--- src/rtl/div_seq_ctrl_if.sv ---
// Shared ALU op encoding and the EX/divider bundle seen by the divide sequencer.
package div_seq_pkg;
  typedef enum logic [4:0] {
    ALU_ADD, ALU_SUB, ALU_AND, ALU_OR, ALU_XOR, ALU_SLL, ALU_SRL, ALU_SRA,
    ALU_SLT, ALU_SLTU, ALU_MUL, ALU_MULH, ALU_MULHSU, ALU_MULHU,
    ALU_DIV, ALU_DIVU, ALU_REM, ALU_REMU
  } alu_op_e;
endpackage

interface div_seq_ctrl_if #(parameter int XLEN = 32);
  import div_seq_pkg::*;

  // EX stage side
  logic            ex_valid;
  alu_op_e         ex_op;
  logic [XLEN-1:0] ex_a;
  logic [XLEN-1:0] ex_b;
  logic [4:0]      ex_tag;
  logic            ex_advance;
  logic            flush;
  logic            ex_stall;
  logic            res_valid;
  logic [XLEN-1:0] res_data;
  logic [4:0]      res_tag;
  // iterative divider side
  logic            div_start;
  logic            div_is_signed;
  logic            div_is_rem;
  logic [XLEN-1:0] div_dividend;
  logic [XLEN-1:0] div_divisor;
  logic [XLEN-1:0] div_result;
  logic            div_done;
  logic            div_busy;
  // status
  logic            timeout_err;

  // controller view
  modport slave (
    input  ex_valid, ex_op, ex_a, ex_b, ex_tag, ex_advance, flush,
           div_result, div_done, div_busy,
    output ex_stall, res_valid, res_data, res_tag,
           div_start, div_is_signed, div_is_rem, div_dividend, div_divisor,
           timeout_err
  );

  // pipeline + divider view
  modport master (
    output ex_valid, ex_op, ex_a, ex_b, ex_tag, ex_advance, flush,
           div_result, div_done, div_busy,
    input  ex_stall, res_valid, res_data, res_tag,
           div_start, div_is_signed, div_is_rem, div_dividend, div_divisor,
           timeout_err
  );
endinterface

--- src/rtl/div_seq_ctrl.sv ---
// Divide sequencer for the EX stage: resolves divide-by-zero and signed
// overflow locally, otherwise issues one start to the iterative divider,
// stalls EX until the result is ready and holds it until EX advances.
module div_seq_ctrl
  import div_seq_pkg::*;
#(
  parameter int XLEN    = 32,
  parameter int TIMEOUT = 64
) (
  input  logic           clk,
  input  logic           reset,
  div_seq_ctrl_if.slave  bus
);

  localparam logic [1:0] S_IDLE  = 2'd0;
  localparam logic [1:0] S_RUN   = 2'd1;
  localparam logic [1:0] S_DRAIN = 2'd2;
  localparam logic [1:0] S_DONE  = 2'd3;

  localparam int              WDW     = $clog2(TIMEOUT) + 1;
  localparam logic [WDW-1:0]  WD_LAST = WDW'(TIMEOUT - 1);
  localparam logic [XLEN-1:0] INT_MIN = {1'b1, {(XLEN-1){1'b0}}};

  logic [1:0]      state_q, state_d;
  logic [WDW-1:0]  wd_q, wd_d;
  logic [XLEN-1:0] res_data_q, res_data_d;
  logic [4:0]      res_tag_q, res_tag_d;
  logic [XLEN-1:0] dividend_q, dividend_d;
  logic [XLEN-1:0] divisor_q, divisor_d;
  logic            sgn_q, sgn_d;
  logic            rem_q, rem_d;
  logic            timeout_q, timeout_d;

  logic is_div, op_sgn, op_rem;
  logic div_zero, sgn_ovf, wd_fire;
  logic start;

  // Decode the EX op and the two cases that never need the divider
  always_comb begin
    is_div   = (bus.ex_op == ALU_DIV) || (bus.ex_op == ALU_DIVU) ||
               (bus.ex_op == ALU_REM) || (bus.ex_op == ALU_REMU);
    op_sgn   = (bus.ex_op == ALU_DIV) || (bus.ex_op == ALU_REM);
    op_rem   = (bus.ex_op == ALU_REM) || (bus.ex_op == ALU_REMU);
    div_zero = (bus.ex_b == '0);
    sgn_ovf  = op_sgn && (bus.ex_a == INT_MIN) && (bus.ex_b == '1);
    wd_fire  = (wd_q == WD_LAST);
  end

  // Next-state, result capture, operand latch and watchdog
  always_comb begin
    state_d    = state_q;
    wd_d       = wd_q;
    res_data_d = res_data_q;
    res_tag_d  = res_tag_q;
    dividend_d = dividend_q;
    divisor_d  = divisor_q;
    sgn_d      = sgn_q;
    rem_d      = rem_q;
    timeout_d  = timeout_q;
    start      = 1'b0;
    case (state_q)
      S_IDLE: begin
        if (bus.ex_valid && is_div && !bus.flush) begin
          if (div_zero) begin
            // x/0 = all ones, x%0 = x
            res_data_d = op_rem ? bus.ex_a : '1;
            res_tag_d  = bus.ex_tag;
            state_d    = S_DONE;
          end else if (sgn_ovf) begin
            // MIN/-1 = MIN, MIN%-1 = 0
            res_data_d = op_rem ? '0 : INT_MIN;
            res_tag_d  = bus.ex_tag;
            state_d    = S_DONE;
          end else if (!bus.div_busy) begin
            start      = 1'b1;
            dividend_d = bus.ex_a;
            divisor_d  = bus.ex_b;
            sgn_d      = op_sgn;
            rem_d      = op_rem;
            res_tag_d  = bus.ex_tag;
            wd_d       = '0;
            state_d    = S_RUN;
          end
        end
      end
      S_RUN: begin
        if (bus.flush) begin
          // a done arriving with the flush is simply dropped; nothing left to drain
          state_d = bus.div_done ? S_IDLE : S_DRAIN;
          wd_d    = '0;
        end else if (bus.div_done) begin
          res_data_d = bus.div_result;
          state_d    = S_DONE;
        end else if (wd_fire) begin
          res_data_d = '0;
          timeout_d  = 1'b1;
          state_d    = S_DONE;
        end else begin
          wd_d = wd_q + 1'b1;
        end
      end
      S_DRAIN: begin
        if (bus.div_done) begin
          state_d = S_IDLE;
        end else if (wd_fire) begin
          timeout_d = 1'b1;
          state_d   = S_IDLE;
        end else begin
          wd_d = wd_q + 1'b1;
        end
      end
      default: begin
        // S_DONE: either EX takes the result or the instruction is killed
        if (bus.flush || bus.ex_advance) state_d = S_IDLE;
      end
    endcase
  end

  // State and datapath registers
  always_ff @(posedge clk or posedge reset) begin
    if (reset) begin
      state_q    <= S_IDLE;
      wd_q       <= '0;
      res_data_q <= '0;
      res_tag_q  <= '0;
      dividend_q <= '0;
      divisor_q  <= '0;
      sgn_q      <= 1'b0;
      rem_q      <= 1'b0;
      timeout_q  <= 1'b0;
    end else begin
      state_q    <= state_d;
      wd_q       <= wd_d;
      res_data_q <= res_data_d;
      res_tag_q  <= res_tag_d;
      dividend_q <= dividend_d;
      divisor_q  <= divisor_d;
      sgn_q      <= sgn_d;
      rem_q      <= rem_d;
      timeout_q  <= timeout_d;
    end
  end

  // Outputs; operands pass straight through in the start cycle so the
  // divider sees them before the registers load
  always_comb begin
    bus.div_start     = start && !reset;
    bus.div_dividend  = bus.div_start ? bus.ex_a : dividend_q;
    bus.div_divisor   = bus.div_start ? bus.ex_b : divisor_q;
    bus.div_is_signed = bus.div_start ? op_sgn   : sgn_q;
    bus.div_is_rem    = bus.div_start ? op_rem   : rem_q;
    bus.ex_stall      = bus.ex_valid && is_div && (state_q != S_DONE) && !bus.flush;
    bus.res_valid     = (state_q == S_DONE);
    bus.res_data      = res_data_q;
    bus.res_tag       = res_tag_q;
    bus.timeout_err   = timeout_q;
  end

endmodule
--- src/flat_wrapper.sv ---
// flat-port wrapper written by rule: the top's interface ports become plain ports
module div_seq_ctrl_flat import div_seq_pkg::*;
#(
  parameter int XLEN    = 32,
  parameter int TIMEOUT = 64
)
  (clk, reset, bus_ex_valid, bus_ex_op, bus_ex_a, bus_ex_b, bus_ex_tag, bus_ex_advance, bus_flush, bus_div_result, bus_div_done, bus_div_busy, bus_ex_stall, bus_res_valid, bus_res_data, bus_res_tag, bus_div_start, bus_div_is_signed, bus_div_is_rem, bus_div_dividend, bus_div_divisor, bus_timeout_err);
  div_seq_ctrl_if #(.XLEN(XLEN)) bus_i ();
  input  logic clk;
  input  logic reset;
  input wire logic [$bits(bus_i.ex_valid)-1:0] bus_ex_valid;
  input wire logic [$bits(bus_i.ex_op)-1:0] bus_ex_op;
  input wire logic [$bits(bus_i.ex_a)-1:0] bus_ex_a;
  input wire logic [$bits(bus_i.ex_b)-1:0] bus_ex_b;
  input wire logic [$bits(bus_i.ex_tag)-1:0] bus_ex_tag;
  input wire logic [$bits(bus_i.ex_advance)-1:0] bus_ex_advance;
  input wire logic [$bits(bus_i.flush)-1:0] bus_flush;
  input wire logic [$bits(bus_i.div_result)-1:0] bus_div_result;
  input wire logic [$bits(bus_i.div_done)-1:0] bus_div_done;
  input wire logic [$bits(bus_i.div_busy)-1:0] bus_div_busy;
  output wire logic [$bits(bus_i.ex_stall)-1:0] bus_ex_stall;
  output wire logic [$bits(bus_i.res_valid)-1:0] bus_res_valid;
  output wire logic [$bits(bus_i.res_data)-1:0] bus_res_data;
  output wire logic [$bits(bus_i.res_tag)-1:0] bus_res_tag;
  output wire logic [$bits(bus_i.div_start)-1:0] bus_div_start;
  output wire logic [$bits(bus_i.div_is_signed)-1:0] bus_div_is_signed;
  output wire logic [$bits(bus_i.div_is_rem)-1:0] bus_div_is_rem;
  output wire logic [$bits(bus_i.div_dividend)-1:0] bus_div_dividend;
  output wire logic [$bits(bus_i.div_divisor)-1:0] bus_div_divisor;
  output wire logic [$bits(bus_i.timeout_err)-1:0] bus_timeout_err;
  assign bus_i.ex_valid = bus_ex_valid;
  assign bus_i.ex_op = bus_ex_op;
  assign bus_i.ex_a = bus_ex_a;
  assign bus_i.ex_b = bus_ex_b;
  assign bus_i.ex_tag = bus_ex_tag;
  assign bus_i.ex_advance = bus_ex_advance;
  assign bus_i.flush = bus_flush;
  assign bus_i.div_result = bus_div_result;
  assign bus_i.div_done = bus_div_done;
  assign bus_i.div_busy = bus_div_busy;
  assign bus_ex_stall = bus_i.ex_stall;
  assign bus_res_valid = bus_i.res_valid;
  assign bus_res_data = bus_i.res_data;
  assign bus_res_tag = bus_i.res_tag;
  assign bus_div_start = bus_i.div_start;
  assign bus_div_is_signed = bus_i.div_is_signed;
  assign bus_div_is_rem = bus_i.div_is_rem;
  assign bus_div_dividend = bus_i.div_dividend;
  assign bus_div_divisor = bus_i.div_divisor;
  assign bus_timeout_err = bus_i.timeout_err;
  div_seq_ctrl #(.XLEN(XLEN), .TIMEOUT(TIMEOUT)) u_core (.clk(clk), .reset(reset), .bus(bus_i));
endmodule
--- config.mk ---
export PLATFORM = ihp-sg13g2
export DESIGN_NAME = div_seq_ctrl_flat
export DESIGN_NICKNAME = d
export VERILOG_FILES = /design/src/rtl/div_seq_ctrl_if.sv /design/src/rtl/div_seq_ctrl.sv /design/src/flat_wrapper.sv
export SDC_FILE = /design/constraint.sdc
export NUM_CORES = 1
export LEC_CHECK = 0
export ABC_CLOCK_PERIOD_IN_PS = 6800
export BUFFER_PORTS_ARGS = -buffer_cell sg13g2_buf_2
export CORE_ASPECT_RATIO = 0.75
export CORE_MARGIN = 17
export CORE_UTILIZATION = 24
export CTS_CLUSTER_DIAMETER = 120
export DETAILED_ROUTE_END_ITERATION = 16
export SYNTH_ARGS = -nofsm -noshare
export SYNTH_HDL_FRONTEND = slang
export SYNTH_SLANG_ARGS = --single-unit
--- constraint.sdc ---
create_clock -name clk -period 6.8 [get_ports clk]
set_clock_uncertainty 0.15 [all_clocks]
set_input_delay 0.34 -clock clk [delete_from_list [all_inputs] [get_ports clk]]
set_output_delay 0.34 -clock clk [all_outputs]
set_load 0.05 [all_outputs]
==> metrics.cfg, run 1 <==
[synth]
yosysWarnings=1
synth_area_per_cell_um2=20.4
seq_area_frac_synth=0.483
ys_ff_latch=113
synthCells=563
synth_fp_nets=676
netlist_top_cells_area=sg13g2_dfrbpq_1 (48%), sg13g2_mux2_1 (27%), sg13g2_o21ai_1 (5.6%), sg13g2_nand3_1 (3.0%), sg13g2_nor4_1 (1.6%)
synth_top_area_cell=sg13g2_dfrbpq_1
post_synth_num_cell_types=31
mappedNetlistArea_mm2=0.0115
area_share_of_the_largest_cell_type_after_synthesis=0.483

[power_and_ir_drop]
power.switching_mw=0.580
power.total_mw=2.48
p_int_mw=1.89
power.share.sequential=0.433
sw_frac_of_total=0.234
power_density_mw_per_mm2=165
combinational_power_share=0.165
p_leak_nw=2090
ir_drop_uv=6530
pwr-share-clk=0.402

[routing]
antenna_left=0
drt_iter0_drc=281
via_count=5437
detail_route.first_pass.iterations=4
route.detailed.drc=0
wl_mm=32.9
vias_per_cell=6.21
post_drt_wl_per_cell_um=37.6

[worst_setup_path]
worstPathMaxFanout=8
critical_path_start_type=input port
timing.critical_path.required_ns=6.31
max_stage_delay_ns=0.34
worstPathCellList=buf_2, nor4_1, nand4_1, nor4_2, nand2b_1, nand2_2, buf_1, buf_1, buf_1, mux2_1, buf_2
worstPathArrival_ns=2.56
kind_of_end_point_of_the_critical_path=primary output
criticalPathCategory=input port to primary output
crit_slowest_cell=sg13g2_nor4_1
crit_top_cell=sg13g2_buf_1

[floorplanning]
floorplan.tapcells=0
placement_rows=49
die_width_um=286
die-area_mm2=0.0640
top_level_ports=220
core_area_mm2=0.0467
die_height_um=223
initial_core_util=0.246

[finish]
nets=975
nFillCells=3027
final_layout_size_suffix_gt1_frac=0.313
instances_no_fill=875
insertedDiodeCount=0
syn_to_final_growth_pct=30.6

[timing]
finalSetupTns_ns=0
layout_min_cycle_time_ns=3.05
unrepaired_setup_endpoints_after_global_routing=false
slew_headroom=0.816
timing_max_transition_violations_final=0
drv_fanout=1
timing.final.setup_violations=0
timing.fmax_mhz=328
timing.hold.ws_ns=0.0417
period_utilization_post_route=0.449
worst_pin_slew_ns=0.461
crit_path_setup_slack_layout_ns=3.75
timing_hold_violations_final=0

[place]
number_of_buffer_cells_added_on_primary_ports=219
place_inst=806
gp_congestion=0.572
hpwl_mm=26.7
place_ws_ns=3.71

[global_routing]
grt_max_degree=17
grt_first_pass_wirelength_mm=47.6
groute.usage.overall=0.0669
grt_overflow=0
antenna_violations_before_repair=0
grt_pass1_vias=5951

[job]
drv_cap=0

[clock_network]
cts-htree-levels=5
cts.root.buffer_cell=sg13g2_buf_8
tritoncts_clock_tree=done
insertion_delay_ns=0.37
clkSinkCount=113
clock_path_buffers=3
ctsResizeCount=0
tritoncts.num_buffers=49
cts.clk_slew.worst_paths_ns=0.03

[outcome]
violations=fanout limit
run_status=finished with violations

[min_path]
hold_path_class=input port to flip-flop

-- area by class of cell --
cell class              instances  area, um2  share of cell area
clock inverters                15       81.6             0.00545
clock buffers                  49       1500               0.100
flip-flops and latches        113       5540               0.370
inverters                      17       92.5             0.00618
multi-input cells             390       5210               0.348
repair buffers                291       2550               0.171
-- final timing paths --
path	slack (ns)	start	end	depth (start not counted)
max in group asynchronous	5.07	reset	u_core.bus.res_data[20]	7
min	0.04	bus_ex_a[16]	u_core.dividend_q[16]	2
max	3.75	bus_ex_a[21]	bus_div_divisor[17]	11
max reg2reg	4.49	u_core.state_q[1]	u_core.dividend_q[12]	7
min in group asynchronous	0.24	reset	u_core.divisor_q[1]	2
min reg2reg	0.13	u_core.bus.timeout_err	u_core.bus.timeout_err	1
-- metrics by stage --
step / instance area [um2] / utilization
after CTS: 15000 / 0.321
after floorplan: 11500 / -
after global placement: 13300 / 0.285
after global routing: 15000 / 0.321
after detailed placement: 13300 / 0.285
final: 15000 / 0.321
-- cells by family after synthesis --
family                 synth area share
muxes                             0.267
and+or+nand+nor                   0.114
AOI/OAI and AO/OA                0.0731
buffers and inverters            0.0628
DFF                               0.483
-- state kept, by name, indices dropped and copies added (netlist names) --
register	flops
u_core.bus.timeout_err	1
u_core.bus.res_data	32
u_core.rem_q	1
u_core.sgn_q	1
u_core.divisor_q	32
u_core.bus.res_tag	5
u_core.wd_q	7
u_core.state_q	2
u_core.dividend_q	32
-- power by group through the flow --
stage	sequential (mW)	clock, mW	combinational (mW)
2_1_floorplan	1.08	0	0.263
3_3_place_gp	1.08	0	0.408
3_5_place_dp	1.08	0	0.411
4_1_cts	1.07	1.00	0.414
5_1_grt	1.08	1.04	0.434
6_report	1.07	0.995	0.409
-- placed cells by master (no fill, tap or decap), types with 17 or more instances in the layout --
cell and n:
sg13g2_buf_2 219, sg13g2_nand3_1 38, sg13g2_nor4_1 17, sg13g2_o21ai_1 71, sg13g2_mux2_1 169, sg13g2_buf_8 33
sg13g2_buf_1 67, sg13g2_inv_1 32, sg13g2_dfrbpq_1 113
-- routing by layer --
| metal | share of wire | vias to the layer above | GRT usage | wire length [um] |
|---|---|---|---|---|
| Metal1 | - | 2774 | - | - |
| Metal2 | 0.50 | 2586 | 0.151 | 16500 |
| Metal3 | 0.48 | 77 | 0.119 | 16000 |
| Metal4 | 0.015 | 0 | 0 | 492 |
| Metal5 | 0 | - | 0 | 0 |
-- critical path, delay by kind of cell --
kind | cells | cell delay (ns)
AND/OR/NAND/NOR | 5 | 1.07
multiplexers | 1 | 0.21
buffers and inverters | 5 | 0.93
-- synth_stat cells (all sizes together) --
cell / n
and3: 1
nand2: 10
inv: 17
or4: 2
and2: 5
a221oi: 4
a21oi: 6
buf: 43
nand3: 38
nor4: 19
o21ai: 71
and4: 4
nand4: 16
nor2: 13
mux2: 169
a22oi: 7
dfrbpq: 113
nor2b: 9
or2: 4
nand2b: 6
nor3: 4
nand3b: 2
-- repair_timing --
action	in CTS	in global routing
hold buffers	5	0
setup buffers	0	0
endpoints found under the hold margin	5	0
setup endpoints to repair	0	0
Power figures use the tool's default switching activity.
==> inputs of run 2 (changes only) <==
Settings changed: ABC_CLOCK_PERIOD_IN_PS 6800 to 3200.
Clock period 6.8 ns to 3.2 ns, I/O delays scaled along.
==> metrics.cfg, run 2 (same netlist as run 1, synthesis figures left out) <==
[floorplanning]
die-area_mm2=0.0640
initial_core_util=0.246
die_width_um=286
placement_rows=49
core_area_mm2=0.0467
die_height_um=223
top_level_ports=220
floorplan.tapcells=0

[worst_setup_path]
timing.critical_path.required_ns=2.89
worstPathMaxFanout=8
kind_of_end_point_of_the_critical_path=primary output
critical_path_start_type=input port
worstPathArrival_ns=2.55
criticalPathCategory=input port to primary output

[routing]
drt_iter0_drc=353
detail_route.first_pass.iterations=4
route.detailed.drc=0
detailroute.wirelength.metal3_mm=16.4
via_count=5972
vias_per_cell=6.09
antenna_left=0
detail_route.wirelength.metal2_mm=17.4
metal4RoutedLength_um=891
post_drt_wl_per_cell_um=35.3
wl_mm=34.7

[clock_network]
tritoncts_clock_tree=done
cts.repair_timing.setup_buffer_count=0
cts.root.buffer_cell=sg13g2_buf_8
insertion_delay_ns=0.37
tritoncts.num_buffers=49
clkSinkCount=113
clock_path_buffers=3
cts-htree-levels=5
cts.clk_slew.worst_paths_ns=0.03

[power_and_ir_drop]
power.total_mw=5.34
p_leak_nw=2010
power_density_mw_per_mm2=320
ir_drop_uv=4060

[place]
gp_congestion=0.583
hpwl_mm=26.4
number_of_buffer_cells_added_on_primary_ports=219
placed_area_mm2=0.0133

[timing]
period_utilization_post_route=0.893
finalSetupTns_ns=0
unrepaired_setup_endpoints_after_global_routing=false
timing.final.setup_violations=0
timing_max_transition_violations_final=0
layout_min_cycle_time_ns=2.86
timing.fmax_mhz=350
worst_pin_slew_ns=0.574
slew_headroom=0.771
drv_fanout=1
timing_hold_violations_final=0

[finish]
nets=1081
mostFrequentLayoutCells=sg13g2_buf_2 (222), sg13g2_mux2_1 (169), sg13g2_dfrbpq_1 (113), sg13g2_dlygate4sd3_1 (108), sg13g2_o21ai_1 (71)
seq_area_mm2=0.00554
final_common_cell=sg13g2_buf_2
multiInputGateArea_mm2=0.00521
final_design_instance_area_without_fill_mm2=0.0167
insertedDiodeCount=0
postLayoutCoreUtil=0.358
syn_to_final_growth_pct=45.5
nFillCells=2943
final_layout_size_suffix_gt1_frac=0.282

[global_routing]
grt_overflow=0
grt_pass1_vias=6365
grt_first_pass_wirelength_mm=50.4
grt_max_degree=17
groute.usage.overall=0.0702
antenna_violations_before_repair=0

[outcome]
violations=fanout limit
run_status=finished with violations

[min_path]
hold_path_class=input port to flip-flop

[job]
drv_cap=0

## run 2: changes by cell type in the layout (fill, tap and decap cells not counted)
cell | before | now
sg13g2_buf_2 | 219 | 222
sg13g2_dlygate4sd3_1 | 5 | 108
## run 2: repair_timing
action | 4_1_cts | 5_1_grt
resized for setup | 0 | 0
endpoints found under the hold margin | 106 | 0
hold buffers | 108 | 0
## run 2: path summary, 6_finish.rpt
check | startpoint | end | slack (ns) | cells after the start
max | bus_ex_b[17] | bus_div_dividend[8] | 0.34 | 11
min | bus_flush | u_core.state_q[1] | 0.07 | 5
max reg2reg | u_core.state_q[1] | u_core.dividend_q[18] | 1.00 | 6
min reg2reg | u_core.bus.timeout_err | u_core.bus.timeout_err | 0.13 | 1
max in group asynchronous | reset | u_core.dividend_q[0] | 2.08 | 5
min in group asynchronous | reset | u_core.divisor_q[1] | 0.17 | 3
## run 2: final cells by class
cell class / instances / area share
multi-input cells: 390 / 0.312
inverters: 17 / 0.00554
clock buffers: 49 / 0.0901
repair buffers: 397 / 0.255
flip-flops and latches: 113 / 0.332
clock inverters: 15 / 0.00489
## run 2: through the flow
stage                     hold slack, ns  instances  setup WS, ns
final                             0.0726        981         0.341
after global routing              0.0729        981         0.191
after CTS                         0.0378        981         0.375
after detailed placement           0.129        809         0.756
after global placement             0.124        809         0.772
after floorplan                    0.116        563         0.553
## run 2: metal layers
layer   vias up  GRT usage  share of wire
Metal5        -          0              0
Metal2     2861      0.160           0.50
Metal3      132      0.122           0.47
Metal1     2979          -              -
Metal4        0    0.00289          0.026
## run 2: worst max-delay path: stages
cell                  delay (ns)
sg13g2_dlygate4sd3_1        0.37
sg13g2_buf_2                0.10
sg13g2_nor4_1               0.30
sg13g2_nand4_1              0.24
sg13g2_nor2_1               0.33
sg13g2_nor4_1               0.14
sg13g2_nand2_2              0.07
sg13g2_buf_1                0.22
sg13g2_buf_1                0.25
sg13g2_mux2_1               0.22
sg13g2_buf_2                0.15
## run 2: report_power, final
part           total [mW]  internal, mW  switching (mW)
Combinational       0.952         0.403           0.549
Sequential           2.28          2.20          0.0814
Clock                2.11          1.49           0.611
Total                5.34          4.10            1.24
==> inputs of run 3 (changes only) <==
Settings changed: MAX_ROUTING_LAYER set to Metal4.
==> metrics.cfg, run 3 (same netlist as run 1, synthesis figures left out) <==
[timing]
timing_hold_violations_final=0
timing_max_transition_violations_final=0
unrepaired_setup_endpoints_after_global_routing=false
finalSetupTns_ns=0
layout_min_cycle_time_ns=2.84
worst_pin_slew_ns=0.613
timing.fmax_mhz=352
period_utilization_post_route=0.887
drv_fanout=1
slew_headroom=0.756
crit_path_setup_slack_layout_ns=0.363
timing.final.setup_violations=0

[clock_network]
tritoncts_clock_tree=done
clkSinkCount=113
ctsResizeCount=0
cts.clk_slew.worst_paths_ns=0.02
cts-htree-levels=5
cts.root.buffer_cell=sg13g2_buf_8
tritoncts.num_buffers=49
insertion_delay_ns=0.37
clock_path_buffers=3
cts.repair_timing.setup_buffer_count=0

[routing]
post_drt_wl_per_cell_um=35.3
detail_route.first_pass.iterations=4
drt_iter0_drc=279
metal4RoutedLength_mm=1.04
via_count=6004
vias_per_cell=6.12
detailroute.wirelength.metal3_mm=16.3
route.detailed.drc=0
detail_route.wirelength.metal2_mm=17.2
antenna_left=0
wl_mm=34.6

[worst_setup_path]
kind_of_end_point_of_the_critical_path=primary output
critical_path_start_type=input port
worstPathMaxFanout=8
worstPathArrival_ns=2.53
criticalPathCategory=input port to primary output
timing.critical_path.required_ns=2.89

[power_and_ir_drop]
p_leak_nw=2010
ir_drop_uv=4050
power_density_mw_per_mm2=320

[finish]
nets=1081
final_common_cell=sg13g2_buf_2
insertedDiodeCount=0
nFillCells=2943
mostFrequentLayoutCells=sg13g2_buf_2 (222), sg13g2_mux2_1 (169), sg13g2_dfrbpq_1 (113), sg13g2_dlygate4sd3_1 (108), sg13g2_o21ai_1 (71)
final_layout_size_suffix_gt1_frac=0.282
syn_to_final_growth_pct=45.5

[place]
number_of_buffer_cells_added_on_primary_ports=219
place_ws_ns=0.756
gp_congestion=0.734
hpwl_mm=26.4

[outcome]
violations=fanout limit
run_status=finished with violations

[floorplanning]
die_width_um=286
die-area_mm2=0.0640
core_area_mm2=0.0467
top_level_ports=220
initial_core_util=0.246
floorplan.tapcells=0
placement_rows=49
die_height_um=223

[global_routing]
antenna_violations_before_repair=0
globalRoutemetal2Util=0.159
grt_overflow=0
gr-max-usage-layer=Metal2
gr-usage-metal4=0.00295
groute.usage.overall=0.0966
grt_first_pass_wirelength_mm=50.5
grt_max_degree=17
grt_pass1_vias=6414
metal3_track_demand_over_resource=0.122

[min_path]
hold_path_class=input port to flip-flop

[job]
drv_cap=0

-- run 3: cell counts in the layout (fill, tap and decap cells not counted) --
No cell type changed its count.
-- run 3: final cells by class --
class,count,area (um2),area share
clock buffers,49,1500,0.0901
repair buffers,397,4260,0.255
flip-flops and latches,113,5540,0.332
multi-input cells,390,5210,0.312
inverters,17,92.5,0.00554
clock inverters,15,81.6,0.00489
-- run 3: through the flow --
| step | std cells | hold WS (ns) | instance area, um2 | power [mW] | util |
|---|---|---|---|---|---|
| CTS | 981 | 0.0378 | 16700 | 5.36 | 0.358 |
| global placement | 809 | 0.124 | 13300 | 3.15 | 0.286 |
| global route | 981 | 0.0747 | 16700 | 5.51 | 0.358 |
| floorplan | 563 | 0.116 | 11500 | 2.86 | - |
| detailed placement | 809 | 0.129 | 13300 | 3.16 | 0.286 |
| finish | 981 | 0.0743 | 16700 | 5.33 | 0.358 |
-- run 3: worst paths after layout --
path	startpoint	endpoint	slack (ns)	depth (start not counted)
setup / recovery	bus_ex_a[8]	bus_div_dividend[8]	0.36	11
max in group asynchronous	reset	u_core.divisor_q[17]	2.09	5
hold / removal	bus_flush	u_core.state_q[1]	0.07	5
setup reg to reg	u_core.state_q[1]	u_core.dividend_q[18]	0.97	6
min in group asynchronous	reset	u_core.wd_q[5]	0.17	3
hold reg to reg	u_core.bus.timeout_err	u_core.bus.timeout_err	0.13	1
-- run 3: critical path: stages --
cell and delay [ns]:
sg13g2_dlygate4sd3_1 0.37, sg13g2_buf_2 0.10, sg13g2_nor4_1 0.35, sg13g2_nand4_1 0.32, sg13g2_nor4_2 0.23, sg13g2_nand2b_1 0.11, sg13g2_nand2_2 0.05, sg13g2_buf_1 0.21
sg13g2_buf_1 0.25, sg13g2_mux2_1 0.22, sg13g2_buf_2 0.15
-- run 3: what timing repair did --
action | in CTS | in global routing
endpoints found under the setup margin | 0 | 0
hold buffers | 108 | 0
hold endpoints to repair | 106 | 0
-- run 3: power by group --
group / internal (mW) / switching (mW)
sequential: 2.20 / 0.0807
combinational: 0.403 / 0.547
clock: 1.49 / 0.608
total: 4.10 / 1.24
-- run 3: per-layer routing --
layer	vias up	part of all wire
Metal4	0	0.030
Metal3	143	0.47
Metal1	2984	-
Metal5	-	0
Metal2	2877	0.50
